### config.mk
export PLATFORM = asap7
export DESIGN_NAME = mem_arbiter
export DESIGN_NICKNAME = d
export VERILOG_FILES = /design/src/rtl/mem_arbiter.sv
export SDC_FILE = /design/constraint.sdc
export NUM_CORES = 1
export LEC_CHECK = 0
export ABC_AREA = 0
export BUFFER_PORTS_ARGS = -buffer_cell BUFx2_ASAP7_75t_R
export CORE_MARGIN = 2.5
export CORE_UTILIZATION = 29
export CORNER = TC
export DETAILED_ROUTE_END_ITERATION = 8
export PLACE_DENSITY = 0.81
export SKIP_CTS_REPAIR_TIMING = 1
export SKIP_LAST_GASP = 1
export SYNTH_ARGS = -nofsm -noshare
export SYNTH_HDL_FRONTEND = slang
export SYNTH_SLANG_ARGS = --single-unit
### constraint.sdc
# times in ps, capacitances in fF
create_clock -name clk -period 210 [get_ports clk]
set_input_delay 21 -clock clk [delete_from_list [all_inputs] [get_ports clk]]
set_output_delay 21 -clock clk [all_outputs]
set_load 3 [all_outputs]
### src/rtl/mem_arbiter.sv
// mem_arbiter: two-port (instruction fetch / data) arbiter in front of a
// single-port RAM that has a 1-cycle registered read.
// Grants are combinational from the requests in the same cycle.
// Read data and error responses arrive one cycle after the grant.
// Optional macro MEM_ARB_RR_EN switches the arbitration policy.
//   Undefined: fixed priority, where the data port always wins.
//   Defined:   round-robin, where the port not granted last time wins.
module mem_arbiter #(
    parameter int MEM_WORDS = 512
) (
    input  logic        clk,
    input  logic        rst_n,
    input  logic        if_req,
    input  logic [15:0] if_addr,
    output logic        if_gnt,
    output logic        if_rvalid,
    output logic [15:0] if_rdata,
    output logic        if_err,
    input  logic        dm_req,
    input  logic        dm_we,
    input  logic [15:0] dm_addr,
    input  logic [15:0] dm_wdata,
    output logic        dm_gnt,
    output logic        dm_rvalid,
    output logic [15:0] dm_rdata,
    output logic        dm_err,
    output logic [15:0] ram_addr,
    output logic [15:0] ram_wdata,
    output logic        ram_we,
    input  logic [15:0] ram_rdata
);

    localparam logic [16:0] MEM_LIMIT = 17'(MEM_WORDS);

    typedef enum logic [1:0] {
        PEND_NONE = 2'd0,
        PEND_IF   = 2'd1,
        PEND_DM   = 2'd2
    } pend_t;

    pend_t pend_q, pend_d;
    logic  if_err_q, if_err_d;
    logic  dm_err_q, dm_err_d;
    logic  if_in_range, dm_in_range;
    logic  if_win, dm_win;

    // Address range checks against the implemented RAM size
    always_comb begin
        if_in_range = ({1'b0, if_addr} < MEM_LIMIT);
        dm_in_range = ({1'b0, dm_addr} < MEM_LIMIT);
    end

`ifdef MEM_ARB_RR_EN
    typedef enum logic {
        LAST_IF = 1'b0,
        LAST_DM = 1'b1
    } last_t;

    last_t last_q, last_d;

    // Round-robin choice: on conflict the port that was not granted last wins
    always_comb begin
        if_win = 1'b0;
        dm_win = 1'b0;
        if (if_req && dm_req) begin
            if (last_q == LAST_IF) begin
                dm_win = 1'b1;
            end else begin
                if_win = 1'b1;
            end
        end else begin
            if_win = if_req;
            dm_win = dm_req;
        end
    end

    // Last-grant memory only moves on cycles where something was granted
    always_comb begin
        last_d = last_q;
        if (dm_win) begin
            last_d = LAST_DM;
        end else if (if_win) begin
            last_d = LAST_IF;
        end
    end

    // Last-grant register; starts at IF so the first conflict goes to dm
    always_ff @(posedge clk or negedge rst_n) begin
        if (!rst_n) begin
            last_q <= LAST_IF;
        end else begin
            last_q <= last_d;
        end
    end
`else
    // Fixed priority: the data port always beats instruction fetch
    always_comb begin
        dm_win = dm_req;
        if_win = if_req & ~dm_req;
    end
`endif

    // Grants are suppressed while reset is held so nothing leaks out early
    always_comb begin
        if_gnt = if_win & rst_n;
        dm_gnt = dm_win & rst_n;
    end

    // Steer the granted in-range access onto the RAM port, idle it otherwise
    always_comb begin
        ram_addr  = 16'h0000;
        ram_wdata = 16'h0000;
        ram_we    = 1'b0;
        if (dm_gnt && dm_in_range) begin
            ram_addr  = dm_addr;
            ram_wdata = dm_wdata;
            ram_we    = dm_we;
        end else if (if_gnt && if_in_range) begin
            ram_addr = if_addr;
        end
    end

    // Work out which port owns next cycle's read data and which one errors
    always_comb begin
        pend_d   = PEND_NONE;
        if_err_d = 1'b0;
        dm_err_d = 1'b0;
        if (dm_gnt) begin
            if (!dm_in_range) begin
                dm_err_d = 1'b1;
            end else if (!dm_we) begin
                pend_d = PEND_DM;
            end
        end else if (if_gnt) begin
            if (!if_in_range) begin
                if_err_d = 1'b1;
            end else begin
                pend_d = PEND_IF;
            end
        end
    end

    // Pending-read owner and error flags, cleared immediately by reset
    always_ff @(posedge clk or negedge rst_n) begin
        if (!rst_n) begin
            pend_q   <= PEND_NONE;
            if_err_q <= 1'b0;
            dm_err_q <= 1'b0;
        end else begin
            pend_q   <= pend_d;
            if_err_q <= if_err_d;
            dm_err_q <= dm_err_d;
        end
    end

    // Route RAM read data to the owning port; rdata is zero unless valid
    always_comb begin
        if_rvalid = (pend_q == PEND_IF);
        dm_rvalid = (pend_q == PEND_DM);
        if_rdata  = if_rvalid ? ram_rdata : 16'h0000;
        dm_rdata  = dm_rvalid ? ram_rdata : 16'h0000;
        if_err    = if_err_q;
        dm_err    = dm_err_q;
    end

endmodule

---- Yosys cells after proc, flatten, opt, wreduce, memory -nomap -nowiden ----
Index checks and enable logic that the tools add are counted.
cells by class
  equal/unequal tests ..................... 2
  magnitude comparators ................... 2
  reduce and logical (&&, ||, !) cells .... 2
  multiplexer cells ....................... 16
  bitwise gates (word level) .............. 4
operators by type and width
  kind                                                                            count
  16-bit two-way mux                                                              5
  16-bit by 10-bit less-than comparator with 1-bit output, second input constant  2
  1-bit two-way mux                                                               8
  2-bit two-way mux                                                               3
  1-bit AND                                                                       3
  2-bit by 1-bit equality test with 1-bit output, second input constant           1
  2-bit equality test, second input constant                                      1
  1-bit logical AND                                                               2
  1-bit inverter                                                                  1
word-level totals
  flip-flop bits (word level) ............. 4
  word-level logic and storage cells ...... 29
  input port bits ......................... 69

---- Depth between registers and ports, before layout ----
Gate-level depths: netlist of run 1.
  depth after elaboration ................. 6
  mapped depth ............................ 4
  gate-level depth less buffers ........... 3

---- Worst setup path after synthesis of run 1 ----
No wires, ideal clock.
  path type ............................... reg-to-output
  from .................................... register pend_q[0]
  to ...................................... output if_rdata[10]
  arrival time ............................ 174.9 ps
  data required time ...................... 189.0 ps
  setup slack ............................. 14.1 ps
  cell stages (with the launch flop) ...... 5
  path through ............................ DFFASRHQNx1 BUFx3 INVx1 BUFx3 AND3x1
on the way
  word-level cells in the longest chain between the ends .. 2
ends and longest elaborated chain
  element                                         line  text
  from (decl)                                     41    pend_t pend_q, pend_d;
  from (signal assigned)                          150   pend_q <= pend_d;
  2-bit by 1-bit equality test with 1-bit output  158   if_rvalid = (pend_q == PEND_IF);
  16-bit two-way mux                              160   if_rdata = if_rvalid ? ram_rdata : 16'h0000;
  to (decl)                                       17    output logic [15:0] if_rdata,
No other way between the ends.

---- Worst setup path after layout of run 1 ----
  from .................................... register pend_q[1]
  to ...................................... output dm_rdata[7]
on the way
  word-level cells in the longest chain between the ends .. 2
ends and longest elaborated chain
  element              line  text
  2-bit equality test  159   dm_rvalid = (pend_q == PEND_DM);
  16-bit two-way mux   161   dm_rdata = dm_rvalid ? ram_rdata : 16'h0000;
  to (decl)            25    output logic [15:0] dm_rdata,
No other way between the ends.

==> metrics, run 1 <==
Worst Hold Slack=13.5 ps; IO Count=140; worst-margin pin slew=74.8 ps; compound-gate portion of the synthesized area=13.7%; dpl ws=-0.188 ps; Register Area=1.52 µm²; Simple-Gate Fraction of Synth Area=55.8%; filler cell count=211; Finish-stage setup viols=0; CTS Root Cell=BUFx2; status=finished clean; M4 Use GR=12.6%; Unique masters post-synth=18; Final Slew Violations=0; share of cells above drive strength 1=74.7%; height of the die=11.0 µm; P_leak=23.6 nW; synthesis-to-layout area growth=106%; CTS Sinks=4; DR vias=1574; Synthesis Warnings=1; sequential area share after synthesis=14.7%; GRT Total Usage=6.30%; Crit Path Class=register to output port; Slew headroom=76.6%; CTS tree=built; Max IR drop VDD=2000 µV; unrepaired setup endpoints after global routing=true; commonest non-fill, non-tap cells in the layout=137 x BUFx2, 33 x AND3x1, 21 x AND2x2; DIE WIDTH=11.0 µm; Routed wire per std cell=2.38 µm; gr busiest metal=M4; Min-Delay Path Class=input port to asynchronous set/reset pin; crit-path max FO=17; final net count=308; pin count of the biggest net entering global routing=19; Starting Density=30.9%; Post-Syn Area=10.3 µm²; H-tree levels=1; Tcrit/Tclk final=98.5%; WP data arrival=186 ps; DRC=0; first-pass GRT wire length=928 µm; largest family of logic cells by synthesized area=simple AND/OR/NAND/NOR gates; via-per-instance ratio=5.64; Routed Antenna Nets=0; Adder-Cell Fraction of Synth Area=0%; final hold vios=0; GR Util M2=9.55%; CP Capture Type=output port; PwrDens=3420 nW/µm²; Avg Inst Size Synth=0.102 µm²; global route overflow=0; vias in the first global route=1521; CP Launch Type=register; die area=120 µm²; area of the multi-input gates=7.23 µm²; GPL Wtd Cong=0.549; cells after synthesis=101; Port Buffers=132; CORE AREA=33.4 µm²; Synth Register Bits=4; final worst slack=3.18 ps; placement row count=21; number of antenna diodes=0; GR Layer Usage M3=7.34%; commonest non-fill, non-tap cell in the layout=BUFx2; critical path data required time=189 ps; Clock transition at path regs=10 ps; DR iter-0 viols=13; routed wire length=663 µm; fin crit period=207 ps; total CTS buffers=3; DRT Pass-1 Iters=4; Worst Setup SP=pend_q[1]; maxcap violations=0; Post-Route Utilization=63.9%; clk buf depth=2; post-synthesis xor/xnor area fraction=0%; Max Freq=4.84 GHz; DP Wirelength=608 µm
-- path summary, 6_finish.rpt --
path                                to  cells after the start  slack (ps)
min in group clk             pend_q[1]                      3          14
max in group asynchronous       if_err                      3         178
hold / removal                  dm_err                      3          13
setup / recovery           dm_rdata[7]                      4           3
-- cells by family after synthesis --
logic type             count (synthesis)
AOI/OAI and AO/OA                     10
and+or+nand+nor                       63
buffers and inverters                 22
DFF                                    4
other                                  2
-- power by group --
part | internal [mW] | switching, mW | leakage, nW
registers | 0.0142 | 0.000142 | 0.592
logic | 0.0198 | 0.0156 | 22.8
clock network | 0.0143 | 0.00884 | 0.205
-- synthesized netlist by cell type, drive strengths merged --
library cell	instances	area share (%)
AND2	21	18
NOR2	3	2.5
NOR3	1	2.8
INV	7	3.1
TIEHI	1	0.42
TIELO	1	0.42
NAND2	1	0.85
AO33	9	13
DFFASRHQN	4	15
BUF	15	12
OR4	2	2.1
OA21	1	0.99
OR3	2	1.7
AND3	33	28
-- layout make-up --
cell class                      count  share of cell area, %
Clock buffer                        3                   1.03
Sequential cell                     4                   7.11
Tie cell                           11                   2.26
Inverter                            7                   1.50
Timing Repair Buffer              139                   48.4
Tap cell                           42                   5.75
Multi-Input combinational cell     73                   33.9
-- routing by layer --
metal	vias up	routed length, µm
M1	616	-
M2	723	180
M3	193	183
M5	0	56
M6	0	0
M7	-	0
M4	42	242
-- state kept, by name, summed over array words and instances (netlist names) --
name / count
if_err: 1
dm_err: 1
pend_q: 2
-- worst max-delay path: stages (launching register included) --
cell	delay, ps
DFFASRHQNx1	59
INVx1	16
BUFx6f	25
AND3x1	25
BUFx2	25
-- through the flow --
stage               TNS [ps]  std cells  total power [mW]  cell area (µm²)
finish                     0        279            0.0729             21.3
global placement           0        274            0.0486             20.8
global route            -105        279            0.0755             21.3
floorplan                  0        110            0.0261             10.7
CTS                     -119        277            0.0721             21.0
detailed placement    -0.188        274            0.0490             20.8
(Power assumes the default switching activity.)
==> run 2: changes to the inputs <==
==> constraint.sdc (replaced) <==
# times in ps, capacitances in fF
create_clock -name clk -period 210 [get_ports clk]
set_input_delay 10.5 -clock clk [delete_from_list [all_inputs] [get_ports clk]]
set_output_delay 10.5 -clock clk [all_outputs]
set_load 3 [all_outputs]
==> run 2 against run 1 <==
Non-clock buffer count decreased by 1. Via count down 1.9%. Highest routed layer unchanged. Power decreased by 0.78%. Critical endpoint unchanged. First-iteration DRC count grew 150%. Largest cell class unchanged.
==> metrics, run 2 (synthesis gave the netlist of run 1 again) <==
Clock transition at path regs=9 ps (was 10 ps); Tcrit/Tclk final=95.0% (was 98.5%); via-per-instance ratio=5.55 (was 5.64); Max IR drop VDD=2410 µV (was 2000 µV); placement row count=21 (unchanged); dpl ws=20.2 ps (was -0.188 ps); Min-Delay Path Class=input port to register (was input port to asynchronous set/reset pin); pin count of the biggest net entering global routing=19 (unchanged); Max Freq=5.01 GHz (was 4.84 GHz); share of cells above drive strength 1=74.2% (was 74.7%); Worst Hold Slack=2.90 ps (was 13.5 ps); global route overflow=0 (unchanged); CTS Root Cell=BUFx2 (unchanged); PwrDens=3420 nW/µm² (about the same); final net count=307 (was 308); WL M3=172 µm (was 183 µm); Routed wire per std cell=2.35 µm (was 2.38 µm); worst-margin pin slew=75.5 ps (was 74.8 ps); Starting Density=30.9% (unchanged); IO Count=140 (unchanged); routed wl M4=246 µm (was 242 µm); CP Capture Type=output port (unchanged); Tot Pwr=0.0724 mW (was 0.0729 mW); DRC=0 (unchanged); Crit Path Class=register to output port (unchanged); WP data arrival=189 ps (was 186 ps); DR iter-0 viols=32 (was 13); DIE WIDTH=11.0 µm (unchanged); die area=120 µm² (unchanged); CTS Sinks=4 (unchanged); total CTS buffers=3 (unchanged); DR vias=1544 (was 1574); routed wire length=653 µm (was 663 µm); final worst slack=10.5 ps (was 3.18 ps); max reg flops=2 (unchanged); clk buf depth=2 (unchanged); commonest non-fill, non-tap cell in the layout=BUFx2 (unchanged); fin cells=278 (was 279); Routed Antenna Nets=0 (unchanged); fin crit period=200 ps (was 207 ps); status=finished clean (unchanged); CTS tree=built (unchanged); number of antenna diodes=0 (unchanged); height of the die=11.0 µm (unchanged); Finish-stage setup viols=0 (unchanged); post-route M2 wirelength=173 µm (was 180 µm); crit-path max FO=17 (unchanged); Port Buffers=132 (unchanged); CORE AREA=33.4 µm² (unchanged); synthesis-to-layout area growth=105% (was 106%); P_leak=23.3 nW (was 23.6 nW); DRT Pass-1 Iters=2 (was 4); GRT Total Usage=6.19% (was 6.30%); final hold vios=0 (unchanged); Biggest register=pend_q (unchanged); CP Launch Type=register (unchanged); setup TNS=0 ps (unchanged); DP Wirelength=607 µm (was 608 µm); maxcap violations=0 (unchanged); critical path data required time=200 ps (was 189 ps); highest metal used=M5 (unchanged); Final Slew Violations=0 (unchanged); vias in the first global route=1515 (was 1521); dpl cells=273 (was 274); GPL Wtd Cong=0.547 (was 0.549); first-pass GRT wire length=909 µm (was 928 µm); Slew headroom=76.4% (was 76.6%); commonest non-fill, non-tap cells in the layout=137 x BUFx2, 33 x AND3x1, 21 x AND2x2 (unchanged); H-tree levels=1 (unchanged); unrepaired setup endpoints after global routing=false (was true)
-- run 2: report_power, final --
group          leakage [nW]  switching [mW]  internal, mW  total, mW
logic                  22.5          0.0155        0.0198     0.0353
clock network         0.205         0.00839        0.0143     0.0227
registers             0.592        0.000156        0.0142     0.0143
-- run 2: final timing paths --
| check | from | to | slack, ps | cells past startpoint |
|---|---|---|---|---|
| max in group asynchronous | rst_n | pend_q[0] | 189 | 3 |
| setup / recovery | pend_q[1] | dm_rdata[7] | 10 | 4 |
| min in group asynchronous | rst_n | dm_err | 4 | 3 |
| hold / removal | dm_we | pend_q[1] | 3 | 3 |
-- run 2: routing by layer --
metal  up-vias  GRT usage (%)
M1         614              -
M2         705           8.75
M3         183           6.92
M4          42           13.1
M5           0           3.67
M6           0              0
M7           -              0
-- run 2: layout make-up --
cell class,count,area [µm²]
tie,11,0.481
fill,209,12.2
multi-input combinational,73,7.17
clock buffer,3,0.219
inverter,7,0.321
timing repair buffer,138,10.2
sequential,4,1.52
tap,42,1.22
-- run 2: worst max-delay path: stages (launching register included) --
cell and delay (ps):
DFFASRHQNx1 58, INVx1 15, BUFx4f 29, AND3x1 27, BUFx2 24
-- run 2: metrics by stage --
| stage | util [%] | area, µm² |
|---|---|---|
| after floorplan | - | 10.7 |
| after global placement | 62.0 | 20.7 |
| after detailed placement | 62.0 | 20.7 |
| after CTS | 62.6 | 20.9 |
| after global routing | 63.3 | 21.1 |
| final | 63.3 | 21.1 |
==> run 3: changes to the inputs <==
- SETUP_SLACK_MARGIN: default -> 40.0
==> run 3 against run 2 <==
Design area grew 18%. Largest cell class unchanged. Hold slack gained 1.4 ps. Sequential power is essentially flat. Critical path depth grew 2. Global-route usage is essentially flat. Setup slack lost 3.4 ps. Die area is the same. Largest power group unchanged. Clock-buffer cell count is the same. Flip-flop and latch count is the same.
==> metrics, run 3 (synthesis gave the netlist of run 1 again) <==
commonest non-fill, non-tap cells in the layout=108 x BUFx2, 31 x AND3x1, 22 x BUFx6f (was 137 x BUFx2, 33 x AND3x1, 21 x AND2x2); setup TNS=0 ps (unchanged); fin crit period=203 ps (was 200 ps); Max Freq=4.93 GHz (was 5.01 GHz); Pint=0.0519 mW (was 0.0483 mW); Logic pwr share=54.0% (was 48.8%); PwrDens=3250 nW/µm² (was 3420 nW/µm²); Final Slew Violations=0 (unchanged); Max IR drop VDD=2100 µV (was 2410 µV); GPL Wtd Cong=0.547 (about the same); crit-path max FO=5 (was 17); synthesis-to-layout area growth=141% (was 105%); IO Count=140 (unchanged); CP Launch Type=input port (was register); P_leak=31.4 nW (was 23.3 nW); DRT Pass-1 Iters=4 (was 2); Slew headroom=78.8% (was 76.4%); CTS Sinks=4 (unchanged); Crit Path Class=input port to output port (was register to output port); DR iter-0 viols=46 (was 32); pin count of the biggest net entering global routing=19 (unchanged); DIE WIDTH=11.0 µm (unchanged); Post-Route Utilization=74.6% (was 63.3%); DP Wirelength=610 µm (was 607 µm); max reg flops=2 (unchanged); Finish-stage setup viols=0 (unchanged); status=finished clean (unchanged); first-pass GRT wire length=909 µm (unchanged); Hold Path Sink=pend_q[1] (unchanged); Starting Density=30.9% (unchanged); Port Buffers=132 (unchanged); WP data arrival=192 ps (was 189 ps); Sw Share=35.7% (was 33.2%); vias in the first global route=1489 (was 1515); maxcap violations=0 (unchanged); height of the die=11.0 µm (unchanged); fin area=24.9 µm² (was 21.1 µm²); Biggest register=pend_q (unchanged); total CTS buffers=3 (unchanged); die area=120 µm² (unchanged); final net count=321 (was 307); CTS Root Cell=BUFx2 (unchanged); GRT Total Usage=6.19% (about the same); Routed Antenna Nets=0 (unchanged); Clk pwr share=28.2% (was 31.4%); worst-margin pin slew=68.0 ps (was 75.5 ps); via-per-instance ratio=5.90 (was 5.55); CP Capture Type=output port (unchanged); CORE AREA=33.4 µm² (unchanged); Min-Delay Path Class=input port to register (unchanged); share of cells above drive strength 1=78.8% (was 74.2%); clk buf depth=2 (unchanged); DR vias=1724 (was 1544); Routed wire per std cell=2.71 µm (was 2.35 µm); DRC=0 (unchanged); Worst Setup SP=dm_addr[12] (was pend_q[1]); CTS tree=built (unchanged); number of antenna diodes=0 (unchanged); final hold vios=0 (unchanged); commonest non-fill, non-tap cell in the layout=BUFx2 (unchanged); critical path data required time=200 ps (about the same); unrepaired setup endpoints after global routing=true (was false); dpl ws=20.2 ps (about the same); global route overflow=0 (unchanged); routed wire length=790 µm (was 653 µm); Tcrit/Tclk final=96.6% (was 95.0%); Clock transition at path regs=9 ps (about the same); P_sw=0.0288 mW (was 0.0240 mW); final worst slack=7.10 ps (was 10.5 ps); Tot Pwr=0.0808 mW (was 0.0724 mW); dpl cell area=20.6 µm² (was 20.7 µm²); Flop pwr share=17.8% (was 19.8%); placement row count=21 (unchanged); Worst Hold Depth=3 (unchanged); Hold Startpoint=dm_we (unchanged); H-tree levels=1 (unchanged)
## run 3: cell count changes in the layout (fill, tap and decap cells not counted), sizes merged
cell and change:
BUF +8, INV +2, NOR3 +3, NOR2 +1
## run 3: power by group through the flow
stage,registers (mW),clock network (mW),logic (mW)
6_report,0.0143,0.0228,0.0436
5_1_grt,0.0144,0.0241,0.0450
4_1_cts,0.0144,0.0230,0.0344
3_5_place_dp,0.0146,0,0.0344
3_3_place_gp,0.0146,0,0.0340
2_1_floorplan,0.0145,0,0.0116
## run 3: critical path, stage by stage
cell,delay (ps)
BUFx6f,13
OR4x2,62
BUFx3,30
NOR2x2,16
AO33x2,34
BUFx2,25
## run 3: worst max-delay path by stage
stage | end | slack, ps | depth (start not counted)
after floorplan | if_rdata[10] | 41 | 4
after global placement | ram_addr[2] | 20 | 5
after CTS | if_rdata[11] | 2 | 3
final | ram_addr[1] | 7 | 6
after global routing | ram_addr[1] | 5 | 6
after detailed placement | ram_addr[3] | 20 | 5
## run 3: layer usage
layer	global-route usage (%)	routed length (µm)
M2	9.04	203
M3	6.47	254
M4	13.9	272
M5	3.03	59
M6	0	0
M7	0	0
## run 3: layout make-up
type | count | area (µm²)
tap | 42 | 1.22
sequential | 4 | 1.52
clock buffer | 3 | 0.219
multi-input combinational | 77 | 8.41
fill | 161 | 8.49
inverter | 7 | 0.365
timing repair buffer | 146 | 12.6
timing repair inverter | 2 | 0.117
tie | 11 | 0.481
## run 3: through the flow
| step | instances | hold slack [ps] |
|---|---|---|
| final | 292 | 4.26 |
| after global routing | 292 | 2.95 |
| after CTS | 274 | -29.2 |
| after detailed placement | 271 | 7.72 |
| after global placement | 271 | 7.09 |
| after floorplan | 110 | -10.7 |
